File: src/rtl/burst_scheduler.sv
// burst_scheduler
// Two-requester burst arbiter. A requester with a nonzero mode wins a grant,
// streams up to BURST_LEN beats toward a downstream FIFO through a one-cycle
// registered mux, and releases the grant on completion or when its mode drops.
// Ownership alternates between the requesters whenever both are asking.

module burst_scheduler #(
    parameter int DW        = 32,
    parameter int BURST_LEN = 16
) (
    input  logic          clk,
    input  logic          rst,

    input  logic [1:0]    slv0_mode,
    input  logic          slv0_data_valid,
    input  logic [DW-1:0] slv0_data,
    input  logic [7:0]    slv0_proc_val,
    output logic          slv0_ready,

    input  logic [1:0]    slv1_mode,
    input  logic          slv1_data_valid,
    input  logic [DW-1:0] slv1_data,
    input  logic [7:0]    slv1_proc_val,
    output logic          slv1_ready,

    input  logic          fifo_full,
    input  logic          mstr_cmplt,

    output logic [1:0]    slvx_mode,
    output logic [DW-1:0] slvx_data,
    output logic [7:0]    slvx_proc_val,
    output logic          slvx_data_valid,

    output logic [1:0]    grant,
    output logic          burst_done,
    output logic          burst_abort
);

    typedef enum logic [1:0] {
        ST_IDLE  = 2'd0,
        ST_XFER  = 2'd1,
        ST_PAUSE = 2'd2
    } state_t;

    // Index of the final beat; BURST_LEN is limited to 2..256 so it fits 8 bits.
    localparam logic [7:0] LAST_BEAT = 8'(BURST_LEN - 1);

    // Control state
    state_t        r_state;
    logic          r_ptr;      // 0: slv0 wins a tie, 1: slv1 wins a tie
    logic [7:0]    r_cnt;      // beats accepted in the current burst
    logic [1:0]    r_mode;     // mode captured at grant time
    logic [1:0]    r_grant;
    logic          r_done;
    logic          r_abort;

    // Forwarded beat
    logic [DW-1:0] r_xdata;
    logic [7:0]    r_xpv;
    logic          r_xvalid;

    // Combinational decode
    logic          w_req0;
    logic          w_req1;
    logic          w_pick;     // requester chosen in IDLE: 0 = slv0, 1 = slv1
    logic          w_owner;    // current owner: 0 = slv0, 1 = slv1
    logic          w_xfer;
    logic          w_stall;
    logic          w_accept;
    logic          w_mode_drop;
    logic [1:0]    w_own_mode;

    assign w_req0      = |slv0_mode;
    assign w_req1      = |slv1_mode;
    assign w_pick      = (w_req0 && w_req1) ? r_ptr : w_req1;
    assign w_owner     = r_grant[1];
    assign w_xfer      = (r_state == ST_XFER);
    assign w_stall     = fifo_full | mstr_cmplt;

    assign slv0_ready  = r_grant[0] & w_xfer & ~w_stall;
    assign slv1_ready  = r_grant[1] & w_xfer & ~w_stall;

    assign w_accept    = (slv0_ready & slv0_data_valid) | (slv1_ready & slv1_data_valid);
    assign w_own_mode  = w_owner ? slv1_mode : slv0_mode;
    assign w_mode_drop = (w_own_mode == 2'b00);

    // Arbitration FSM: grant, beat counting, pause on back-pressure, end-of-burst pulses
    always_ff @(posedge clk or posedge rst) begin
        // NOTE: every register here uses <= so all of them see the same pre-edge
        // values; blocking assignments would make the result depend on statement order.
        if (rst) begin
            r_state <= ST_IDLE;
            r_ptr   <= 1'b0;
            r_cnt   <= '0;
            r_mode  <= '0;
            r_grant <= '0;
            r_done  <= 1'b0;
            r_abort <= 1'b0;
        end else begin
            r_done  <= 1'b0;
            r_abort <= 1'b0;
            case (r_state)
                ST_IDLE: begin
                    if (!mstr_cmplt && (w_req0 || w_req1)) begin
                        r_state <= ST_XFER;
                        r_grant <= w_pick ? 2'b10 : 2'b01;
                        r_mode  <= w_pick ? slv1_mode : slv0_mode;
                        r_cnt   <= '0;
                    end
                end
                ST_XFER: begin
                    if (w_mode_drop) begin
                        // A beat accepted this cycle is still forwarded by the datapath.
                        r_state <= ST_IDLE;
                        r_grant <= '0;
                        r_ptr   <= ~w_owner;
                        r_abort <= 1'b1;
                    end else if (w_accept && (r_cnt == LAST_BEAT)) begin
                        r_state <= ST_IDLE;
                        r_grant <= '0;
                        r_ptr   <= ~w_owner;
                        r_done  <= 1'b1;
                    end else begin
                        if (w_accept) begin
                            r_cnt <= r_cnt + 8'd1;
                        end
                        // Ready is already gated by the stall, so no beat is lost here.
                        if (w_stall) begin
                            r_state <= ST_PAUSE;
                        end
                    end
                end
                ST_PAUSE: begin
                    if (w_mode_drop) begin
                        r_state <= ST_IDLE;
                        r_grant <= '0;
                        r_ptr   <= ~w_owner;
                        r_abort <= 1'b1;
                    end else if (!w_stall) begin
                        r_state <= ST_XFER;
                    end
                end
                default: begin
                    r_state <= ST_IDLE;
                    r_grant <= '0;
                end
            endcase
        end
    end

    // Beat forwarding register: valid for exactly one cycle per accepted beat, data held otherwise
    always_ff @(posedge clk or posedge rst) begin
        if (rst) begin
            r_xvalid <= 1'b0;
            r_xdata  <= '0;
            r_xpv    <= '0;
        end else begin
            r_xvalid <= w_accept;
            if (w_accept) begin
                r_xdata <= w_owner ? slv1_data     : slv0_data;
                r_xpv   <= w_owner ? slv1_proc_val : slv0_proc_val;
            end
        end
    end

    assign slvx_mode       = r_mode;
    assign slvx_data       = r_xdata;
    assign slvx_proc_val   = r_xpv;
    assign slvx_data_valid = r_xvalid;
    assign grant           = r_grant;
    assign burst_done      = r_done;
    assign burst_abort     = r_abort;

endmodule

File: config.mk
export PLATFORM = ihp-sg13g2
export DESIGN_NAME = burst_scheduler
export DESIGN_NICKNAME = d
export VERILOG_FILES = /design/src/rtl/burst_scheduler.sv
export SDC_FILE = /design/constraint.sdc
export NUM_CORES = 1
export LEC_CHECK = 0
export BUFFER_PORTS_ARGS = -buffer_cell sg13g2_buf_2
export CAP_MARGIN = 20
export CORE_MARGIN = 35
export CORE_UTILIZATION = 49
export DETAILED_ROUTE_END_ITERATION = 12
export GPL_ROUTABILITY_DRIVEN = 0
export PLACE_DENSITY = 0.82
export SYNTH_ARGS = -nofsm -noshare
export SYNTH_HDL_FRONTEND = slang
export SYNTH_SLANG_ARGS = --single-unit
File: constraint.sdc
create_clock -name clk -period 1.4 [get_ports clk]
set_input_delay 0 -clock clk [delete_from_list [all_inputs] [get_ports clk]]
set_output_delay 0 -clock clk [all_outputs]
set_load 0.02 [all_outputs]
# Word-level counts from Yosys, hierarchy flattened

Cells that the tools add are included.
Widths: inputs -> output; s select.

Register bits: 58
Bits of input ports: 90
Output and inout port bits: 49

Add/subtract/negate cells: 1
Equal/unequal tests: 11
Mux-type cells: 32
Bitwise operators: 10
Reduce and logical (&&, ||, !) cells: 17

Operators by type and width:

| kind                | number |
|---|---|
| $mux 8              | 5 |
| $mux 32             | 1 |
| $mux 2              | 13 |
| $pmux 8 s2          | 1 |
| $pmux 2 s3          | 2 |
| $mux 1              | 9 |
| $reduce_and 3->1    | 3 |
| $add 8x1->8 const B | 1 |
| $eq 8x4->1 const B  | 1 |
| $ne 2x2->1 const B  | 4 |
| $and 1x1->1         | 6 |
| $reduce_or 2->1     | 3 |
| $reduce_and 5->1    | 1 |
| $logic_not 2->1     | 2 |
| $ne 4x1->1 const B  | 1 |
| $reduce_bool 2->1   | 2 |
| $logic_and 1x1->1   | 3 |
| $ne 3x1->1 const B  | 1 |
| $ne 3x3->1 const B  | 1 |
| $eq 2x1->1 const B  | 1 |
| $eq 2x2->1 const B  | 1 |
| $ne 2x1->1 const B  | 1 |
| $not 1->1           | 2 |
| $or 1x1->1          | 2 |
| other kinds (4)     | 4 |

# Longest topological paths before layout

Gate-level depths: netlist (run 1).

Depth in word-level cells: 9
Mapped depth: 7

# Worst setup path after synthesis (run 1)

No wires, ideal clock.

Kind: flip-flop to flip-flop
Start point: register r_grant[1] (netlist: grant[1])
End point: register r_grant[0] (netlist: grant[0])
Library setup time: 0.127 ns
Arrival: 1.064 ns
Required time: 1.273 ns
Slack: 0.209 ns
Stages on the path, launching flop included: 8
Buffers on the path: 2
Period minus slack after synthesis: 1.191 ns
Cell sequence: dfrbpq_1 > buf_1 > a22oi_1 > or4_1 > buf_2 > or2_1 > a221oi_1 > o21ai_1

Longest elaborated chain between the ends: 7

Ends and longest elaborated chain:

| item                              | line | text |
|---|---|---|
| start, declared                   | 53   | `logic [1:0] r_grant;` |
| start signal, assigned            | 106  | `r_grant <= w_pick ? 2'b10 : 2'b01;` |
| $and 1x1->1 (2 in series)         | 81   | `assign slv1_ready = r_grant[1] & w_xfer & ~w_stall;` |
| $and 1x1->1                       | 83   | `assign w_accept = (slv0_ready & slv0_data_valid) \| (slv1_ready & slv1_data_valid);` |
| $or 1x1->1                        | 83   |  |
| $logic_and 1x1->1                 | 118  | `end else if (w_accept && (r_cnt == LAST_BEAT)) begin` |
| $ne 3x1->1 (no source line)       | n/a  |  |
| $reduce_and 3->1 (no source line) | n/a  |  |

Parallel ways exist; a longest one is shown, timed or not.
A chain may end at the register's enable or synchronous reset.

# Final worst setup path (run 1)

Start point: register r_grant[1] (netlist: grant[1])
End point: register r_xpv[0] (netlist: slvx_proc_val[0])

Longest elaborated chain between the ends: 4

Ends and longest elaborated chain:

| item                      | line | text |
|---|---|---|
| $and 1x1->1 (2 in series) | 81   |  |
| $and 1x1->1               | 83   |  |
| $or 1x1->1                | 83   |  |
| end signal, assigned      | 161  | `r_xpv <= w_owner ? slv1_proc_val : slv0_proc_val;` |
| end, declared             | 59   | `logic [7:0] r_xpv;` |

Parallel ways exist; a longest one is shown, timed or not.

==> metrics.txt, run 1 <==
Core ar. 10240 um2; final worst setup slack 74.72 ps; Cell Rows 26; initial antenna violation count 0; CP arrival 1520 ps; CTS Buffer Depth 2; simple-gate share of the synthesized area 23.49%; Max FO, Critical Path 8; Metal4 routed WL 1.351 mm; Die Wd 174.3 um; Post-CTS Setup Bufs 0; Metal3 WL 7.887 mm; Tmin final 1325 ps; I/O pins 139; Setup Skew 4.424 ps; Placed Area 6741 um2; first-pass GRT wire length 28.16 mm; Worst Tran Pin Value 274.3 ps; Max Transition Viols Final 0; Via density 5.915; Overflow after GRT 0; post-route Metal2 wirelength 10.30 mm; Initial Util 52.06%; LEAKAGE 193.4 nW; Synth Area per Inst 15.72 um2; unique cell type count in the Yosys netlist 28; slowest stage cell, crit path dlygate4sd3_1; die height 174.3 um; Min-Delay Path Class primary input to flip-flop; Worst setup EP type flip-flop; Design Area, Final 8617 um2; Setup-failing EPs final 0; P per Cell Area 804.8 nW/um2; Detailed Route WL 19.54 mm; fin crit share 94.66%; Tot GR Track Use 8.489%; Initial DRC Count 353; run status complete, but fails checks; Most common cell on crit path buf_2; Clock transition at path regs 30 ps; FF+latch area 2843 um2; CP top delay family buffers and inverters; sequential share of power 46.6%; Clock Sink Count 58; RSZ-0062 raised after global routing no; vias in the first global route 3584; Slew Limit Headroom 89.06%; Psw 0.002025 W; mux cell area share after synthesis 1.702%; setup TNS 0 ps; DRT antenna net count 0; commonest non-fill, non-tap cells in the layout buf_2 (144), dlygate4sd3_1 (88), dfrbpq_1 (57), nand2_1 (50), o21ai_1 (49); CP Launch Type flip-flop; Post-route DRC 0; commonest non-fill, non-tap cell in the layout buf_2; fin nets 695; worst r2r path cells 7; Worst-Skew Late Latency 330 ps; sw frac 29.21%; Ys Warns 1; worst path buffer plus inverter count 4; Synth area leader dfrbpq_1; failing checks max-fanout violations; Max Cap Violations 0; Tapcells 0; htree depth 4; fmax 754.6 MHz; share of post-route cells with drive strength above 1 27.59%; largest family of logic cells by synthesized area simple AND/OR/NAND/NOR gates; VDD IR max 7.035 mV; CTS root buffer buf_4; cell count of the worst hold path 4; pins over their fanout limit 1; largest net degree at the start of global routing 17; critical path type flip-flop to flip-flop; Synth top area share 53.32%; P&R area growth vs syn 61.70%; CTS tree built; WL/cell 32.08 um; largest stage delay on the critical path 400 ps; Synth Net Count 429; flops & latches, synth 58; combinational power share 33.5%; via count 3602; Cell Chain, Critical Path buf_4 -> buf_2 -> buf_2 -> nor2b_1 -> a21oi_1 -> dlygate4sd3_1 -> o21ai_1; ys flop type dfrbpq_1; clock power share 19.9%; Die Area 30380 um2; critical path required time 1590 ps; Num CTS Buffers 17; Hold Violations, Final 0; sequential cell area fraction in the yosys report 53.32%; DP Worst Slack 157.1 ps; DRT Pass-1 Iters 4; area occupied by multi-input gates 2304 um2; top cells by area, synth dfrbpq_1 (53%), o21ai_1 (8.3%), a21oi_1 (7.8%); total stage count of the critical path 7; Syn Inst Count 339; fillers 341; area of the mapped netlist 5329 um2; Compound-Gate Fraction of Synth Area 17.97%; ant diodes 0; IO buf count 138; Final HPWL DP 12.91 mm; internal cell power 0.004909 W; XOR/XNOR Fraction of Synth Area 0%
-- logic make-up after synthesis --
kind of cell    count (synthesis)
compound gates                103
buf+inv                        27
flops                          58
mux                             5
simple gates                  146
-- worst register-to-register path: stages, from the launching register on --
cell           delay [ps]
dfrbpq_2              220
buf_4                 120
buf_2                 110
buf_2                 110
nor2b_1                80
a21oi_1                50
dlygate4sd3_1         400
o21ai_1               110
-- power by group through the flow --
stage	clock network, W	registers, W	logic, W
after floorplan	0	0.00346	0.000808
after global placement	0	0.00322	0.00181
after detailed placement	0	0.00323	0.00186
after CTS	0.00137	0.00321	0.00222
after global routing	0.00147	0.00327	0.00252
final	0.00138	0.00323	0.00232
-- synthesized netlist by cell type (all sizes together) (2+ instances only) --
master / number
or4: 2
a21oi: 47
inv: 6
nand2b: 2
nor4: 4
dfrbpq: 58
nand3: 5
or2: 3
o21ai: 49
a22oi: 5
nand2: 51
nor2b: 46
nand4: 2
and2: 5
mux2: 5
nor3: 5
nor2: 17
buf: 21
or3: 2
-- area by class of cell --
cell class	count	area share, %
timing repair buffer	268	34.95
sequential	58	33.00
multi-input combinational	254	26.74
clock buffer	17	4.548
clock inverter	6	0.3790
inverter	6	0.3790
-- sequential cells by signal (all words and copies together), names as in the netlist --
register         count
burst_abort          1
burst_done           1
grant                2
r_cnt                8
r_ptr                1
r_state              2
slvx_data           32
slvx_data_valid      1
slvx_mode            2
slvx_proc_val        8
-- final timing paths --
path	startpoint	to	slack [ps]
max	grant[1]	slvx_proc_val[0]	70
min	slv1_data_valid	slvx_data_valid	30
max reg2reg	grant[1]	slvx_proc_val[0]	70
min reg2reg	slvx_data[11]	slvx_data[11]	290
max in group asynchronous	rst	r_cnt[7]	520
min in group asynchronous	rst	slvx_data[30]	390
-- repair_timing --
action | 4_1_cts | 5_1_grt
hold endpoints to repair | 47 | 0
hold buffers | 88 | 0
endpoints found under the setup margin | 0 | 21
resized for setup | 0 | 5
-- stage by stage --
step / hold slack (ps) / util [%] / power (W) / instances
2_1_floorplan: 140.6 / - / 0.004266 / 339
3_3_place_gp: 221.4 / 65.85 / 0.005028 / 498
3_5_place_dp: 221.7 / 65.85 / 0.005093 / 498
4_1_cts: 8.652 / 84.03 / 0.006806 / 609
5_1_grt: 22.91 / 84.17 / 0.007260 / 609
6_report: 27.83 / 84.17 / 0.006935 / 609
-- metal layers --
metal	GRT usage, %	part of all wire [%]
Metal4	0.8694	6.9
Metal2	21.95	53
Metal5	0	0
Metal3	12.23	40
Power figures use the tool's default switching activity.
==> run 2: changes to the inputs <==
--- a/config.mk
+++ b/config.mk
@@ -8,10 +8,11 @@
 export BUFFER_PORTS_ARGS = -buffer_cell sg13g2_buf_2
 export CAP_MARGIN = 20
 export CORE_MARGIN = 35
-export CORE_UTILIZATION = 49
+export CORE_UTILIZATION = 44
 export DETAILED_ROUTE_END_ITERATION = 12
 export GPL_ROUTABILITY_DRIVEN = 0
-export PLACE_DENSITY = 0.82
+export PLACE_DENSITY = 0.77
+export SETUP_SLACK_MARGIN = 0.2
 export SYNTH_ARGS = -nofsm -noshare
 export SYNTH_HDL_FRONTEND = slang
 export SYNTH_SLANG_ARGS = --single-unit
==> constraint.sdc (replaced) <==
create_clock -name clk -period 1.1 [get_ports clk]
set_input_delay 0 -clock clk [delete_from_list [all_inputs] [get_ports clk]]
set_output_delay 0 -clock clk [all_outputs]
set_load 0.02 [all_outputs]
==> metrics.txt, run 2 (synthesized netlist as in run 1, its figures left out) <==
RSZ-0062 raised after global routing yes; Slew Limit Headroom 87.94% (-1.1 points); Placed Area 7022 um2 (+4.2%); Worst setup EP type flip-flop; fillers 404 (+18%); Core ar. 11630 um2 (+14%); Initial DRC Count 303 (-14%); run status complete, but fails checks; Cell Rows 28 (+7.7%); Setup Skew 4.669 ps (+0.2455 ps); Die Wd 180.1 um (+3.3%); Worst Tran Pin Value 302.5 ps (+28.24 ps); Setup-failing EPs final 13 (+13); failing checks max-fanout violations, negative setup slack; Via density 5.969 (+0.92%); largest net degree at the start of global routing 17 (unchanged); Overflow after GRT 0 (unchanged); post-route non-filler standard cell count 649 (+6.6%); pins over their fanout limit 1 (unchanged); first-pass GRT wire length 29.59 mm (+5.1%); CP Launch Type flip-flop; htree depth 4 (unchanged); largest stage delay on the critical path 230 ps (-170 ps); I/O pins 139 (unchanged); Worst-Skew Late Latency 330 ps (about the same); Final HPWL DP 13.09 mm (+1.4%); Metal4 routed WL 1.218 mm (-9.8%); Max Transition Viols Final 0 (unchanged); fmax 869.3 MHz (+15%); commonest non-fill, non-tap cell in the layout buf_2; die height 180.1 um (+3.3%); commonest non-fill, non-tap cells in the layout buf_2 (153), dlygate4sd3_1 (87), dfrbpq_1 (55), nand2_1 (50), o21ai_1 (49); Detailed Route WL 20.96 mm (+7.3%); fin crit share 104.6% (+9.9 points); DP Worst Slack -25.40 ps (-182.5 ps); final worst setup slack -50.30 ps (-125.0 ps); LEAKAGE 253.8 nW (+31%); WL/cell 32.30 um (+0.69%); Post-route DRC 0 (unchanged); Metal3 WL 8.195 mm (+3.9%); Design Area, Final 9315 um2 (+8.1%); Hold Violations, Final 0 (unchanged); IO buf count 138 (unchanged); Initial Util 45.80% (-6.3 points); Tapcells 0 (unchanged); CTS root buffer buf_4; initial antenna violation count 0 (unchanged); ant diodes 0 (unchanged); P&R area growth vs syn 74.80%; DRT Pass-1 Iters 4 (unchanged); Max Cap Violations 0 (unchanged); DRT antenna net count 0 (unchanged); fin nets 727 (+4.6%); Die Area 32420 um2 (+6.7%); Tot GR Track Use 8.282% (-0.21 points); Placed Cells 520 (+4.4%); P per Cell Area 985.8 nW/um2 (+22%); CP arrival 1360 ps (-160 ps); CTS Buffer Depth 2 (unchanged); critical path type flip-flop to flip-flop; Final Util 80.07% (-4.1 points); slowest stage cell, crit path or4_1; post-route Metal2 wirelength 11.53 mm (+12%); vias in the first global route 3699 (+3.2%); Clock Sink Count 58 (unchanged); Tmin final 1150 ps (-175.0 ps); Clock transition at path regs 30 ps (about the same); share of post-route cells with drive strength above 1 33.28% (+5.7 points); CTS tree built; critical path required time 1310 ps (-280 ps); VDD IR max 11.14 mV (+58%); Cell Chain, Critical Path a22oi_1 -> or4_1 -> inv_2 -> a21oi_2 -> buf_2 -> nor3_2 -> mux2_1; Min-Delay Path Class primary input to flip-flop; via count 3874 (+7.6%); Num CTS Buffers 17 (unchanged); max reg flops 32 (unchanged); Max FO, Critical Path 5 (-3)
run 2: changes by cell type in the layout (fill, tap and decap cells not counted), moves of 4 or more:
cell / change
nor3_1: -4
nor3_2: +4
buf_8: +14
a21oi_2: +5
buf_1: +12
buf_2: +9
a21oi_1: -5
buf_4: +5
run 2: layer usage:
layer   GRT usage (%)  up-vias  part of all wire [%]
Metal5              0        -                 0.081
Metal3          11.78      190                    39
Metal2          22.12     1865                    55
Metal1              -     1815                     -
Metal4         0.3835        4                   5.8
run 2: power breakdown:
part	total, W	switching [W]	internal (W)
Combinational	0.00322	0.00182	0.00140
Clock	0.00187	0.000681	0.00119
Sequential	0.00409	0.000257	0.00383
Total	0.00918	0.00276	0.00642
run 2: worst max-delay path, delay by kind of cell, from the launching register on:
kind / cells / cell delay, ps
simple gates: 2 / 310
mux: 1 / 180
compound gates: 2 / 180
buf+inv: 2 / 180
flops: 1 / 200
run 2: what timing repair did:
item	in CTS	in global routing
hold buffers	87	0
gates resized for setup	32	13
setup buffers	10	1
setup endpoints to repair	59	60
pin swaps	7	15
hold endpoints to repair	44	0
run 2: cell type report:
type	count	area [um2]	share of cell area (%)
Clock buffer	25	450.0	4.831
Clock inverter	6	32.66	0.3506
Inverter	6	38.10	0.4090
Multi-Input combinational cell	254	2393	25.69
Sequential cell	58	2847	30.56
Timing Repair Buffer	300	3554	38.16
run 2: final timing paths:
path / startpoint / end / slack, ps / cells past startpoint
max: grant[1] / r_cnt[4] / -50 / 7
max in group asynchronous: rst / r_cnt[1] / 320 / 5
min in group asynchronous: rst / slvx_data[8] / 330 / 3
min: slv0_mode[1] / grant[0] / 30 / 5
min reg2reg: slvx_proc_val[6] / slvx_proc_val[6] / 280 / 2
max reg2reg: grant[1] / r_cnt[4] / -50 / 7
run 2: stage by stage:
| step | TNS [ps] | hold WS (ps) | power [W] |
|---|---|---|---|
| floorplan | -251.1 | 140.6 | 0.005488 |
| global placement | 0 | 217.5 | 0.006551 |
| detailed placement | -76.71 | 222.4 | 0.006636 |
| CTS | -128.5 | 1.189 | 0.008911 |
| global route | -1793 | 26.02 | 0.009551 |
| finish | -269.1 | 31.70 | 0.009183 |
==> run 3: changes to the inputs <==
--- a/config.mk
+++ b/config.mk
@@ -8,10 +8,10 @@
 export BUFFER_PORTS_ARGS = -buffer_cell sg13g2_buf_2
 export CAP_MARGIN = 20
 export CORE_MARGIN = 35
-export CORE_UTILIZATION = 44
+export CORE_UTILIZATION = 53
 export DETAILED_ROUTE_END_ITERATION = 12
 export GPL_ROUTABILITY_DRIVEN = 0
-export PLACE_DENSITY = 0.77
+export PLACE_DENSITY = 0.87
 export SETUP_SLACK_MARGIN = 0.2
 export SYNTH_ARGS = -nofsm -noshare
 export SYNTH_HDL_FRONTEND = slang
==> constraint.sdc (replaced) <==
create_clock -name clk -period 1.4 [get_ports clk]
set_input_delay 0 -clock clk [delete_from_list [all_inputs] [get_ports clk]]
set_output_delay 0 -clock clk [all_outputs]
set_load 0.02 [all_outputs]
==> metrics.txt, run 3 (synthesized netlist as in run 1, its figures left out) <==
Initial Util 56.48% (+11 points); Cell Chain, Critical Path nand2b_2 -> or4_1 -> inv_2 -> a21oi_2 -> buf_1 -> nor4_1 -> mux2_1; Post-route DRC 0 (unchanged); DP Worst Slack 113.9 ps (+139.3 ps); critical path type flip-flop to flip-flop; fmax 721.2 MHz (-17%); Worst Tran Pin Value 285.5 ps (-16.96 ps); Slew Limit Headroom 88.61% (+0.68 points); die height 170.3 um (-5.4%); commonest non-fill, non-tap cells in the layout buf_2 (156), dlygate4sd3_1 (88), dfrbpq_1 (56), nand2_1 (49), o21ai_1 (49); CTS Buffer Depth 2 (unchanged); post-route non-filler standard cell count 628 (-3.2%); VDD IR max 9.666 mV (-13%); max reg flops 32 (unchanged); CP Launch Type flip-flop; Die Wd 170.3 um (-5.4%); Hold WS 68.52 ps (+36.82 ps); Min-Delay Path Class primary input to flip-flop; Setup Skew 8.290 ps (+3.621 ps); Setup-failing EPs final 0 (-13); Design Area, Final 8943 um2 (-4.0%); critical path required time 1620 ps (+310 ps); run status complete, but fails checks; CP top delay family simple AND/OR/NAND/NOR gates; final worst setup slack 13.33 ps (+63.63 ps); share of post-route cells with drive strength above 1 32.32% (-0.96 points); Cell Rows 25 (-11%); Worst setup EP type flip-flop; via count 4596 (+19%); Overflow after GRT 0 (unchanged); Placed Cells 499 (-4.0%); Via density 7.318 (+23%); Hold Violations, Final 0 (unchanged); commonest non-fill, non-tap cell in the layout buf_2; CP arrival 1610 ps (+250 ps); Tapcells 0 (unchanged); Tmin final 1387 ps (+236.4 ps); Die Area 28990 um2 (-11%); Clock Sink Count 58 (unchanged); power after layout 0.007373 W (-20%); Detailed Route WL 27.83 mm (+33%); LEAKAGE 150.2 nW (-41%); Worst-Skew Late Latency 340 ps (about the same); post-route Metal2 wirelength 11.49 mm (-0.41%); largest net degree at the start of global routing 17 (unchanged); initial antenna violation count 0 (unchanged); fin nets 714 (-1.8%); Max Transition Viols Final 0 (unchanged); first-pass GRT wire length 32.88 mm (+11%); slowest stage cell, crit path or4_1; worst path buffer plus inverter count 2 (unchanged); CTS tree built; failing checks max-fanout violations; ant diodes 0 (unchanged); largest stage delay on the critical path 260 ps (+30 ps); Placed Area 6746 um2 (-3.9%); Initial DRC Count 665 (+120%); Metal4 routed WL 5.322 mm (+340%); P&R area growth vs syn 67.82%; CTS root buffer buf_4; DRT antenna net count 0 (unchanged); pins over their fanout limit 1 (unchanged); fin crit share 99.05% (-5.5 points); DRT Pass-1 Iters 5 (+1); vias in the first global route 3815 (+3.1%); Clock transition at path regs 40 ps (about the same); Max FO, Critical Path 5 (unchanged); IO buf count 138 (unchanged); Metal3 WL 10.92 mm (+33%); Tot GR Track Use 10.63% (+2.4 points); Max Cap Violations 0 (unchanged); P per Cell Area 824.5 nW/um2 (-16%); RSZ-0062 raised after global routing yes; I/O pins 139 (unchanged); Core ar. 9435 um2 (-19%); htree depth 4 (unchanged); Num CTS Buffers 17 (unchanged); Final HPWL DP 13.03 mm (-0.45%); WL/cell 44.31 um (+37%)
-- run 3: changes by cell type in the layout (fill, tap and decap cells not counted), moves of 2 or more --
cell     delta
buf_2       +3
a21oi_2     -2
buf_1      -14
a21oi_1     +2
nor2_2      -2
buf_8      -11
nor2_1      +2
-- run 3: what timing repair did --
item / CTS / global route
hold buffers: 88 / 1
setup buffers: 3 / 15
endpoints found under the setup margin: 34 / 46
pin swaps: 3 / 20
resized for setup: 12 / 37
endpoints found under the hold margin: 48 / 1
gates cloned: 0 / 0
-- run 3: where the power goes --
group          internal [W]  total [W]  switching [W]
combinational      0.000980    0.00260        0.00162
clock              0.000874    0.00148       0.000604
sequential          0.00301    0.00330       0.000285
total               0.00486    0.00737        0.00251
-- run 3: area by class of cell --
| class | instances | area (um2) |
|---|---|---|
| multi-input combinational | 254 | 2373 |
| clock inverter | 6 | 32.66 |
| sequential | 58 | 2845 |
| fill | 164 | 491.7 |
| clock buffer | 17 | 391.9 |
| timing repair buffer | 287 | 3264 |
| inverter | 6 | 36.29 |
-- run 3: worst register-to-register path, stage by stage (launching register included) --
cell	delay (ps)
dfrbpq_2	190
nand2b_2	110
or4_1	260
inv_2	70
a21oi_2	120
buf_1	100
nor4_1	200
mux2_1	210
-- run 3: per-layer routing --
metal	part of all wire, %	GRT usage (%)
Metal2	41	26.70
Metal3	39	15.40
Metal4	19	1.852
Metal5	0.37	0
-- run 3: worst paths after layout --
path / end / cells past startpoint / from / slack, ps
max: r_cnt[3] / 7 / r_state[1] / 10
min: grant[0] / 4 / slv1_mode[1] / 70
max reg2reg: r_cnt[3] / 7 / r_state[1] / 10
min reg2reg: slvx_data[13] / 2 / slvx_data[13] / 290
max in group asynchronous: slvx_proc_val[0] / 5 / rst / 390
min in group asynchronous: slvx_data[8] / 3 / rst / 370
-- run 3: per-stage QoR --
stage,setup TNS [ps],util (%)
after global placement,0,71.50
final,0,94.79
after CTS,0,91.85
after global routing,-38.81,94.79
after floorplan,0,-
after detailed placement,0,71.50
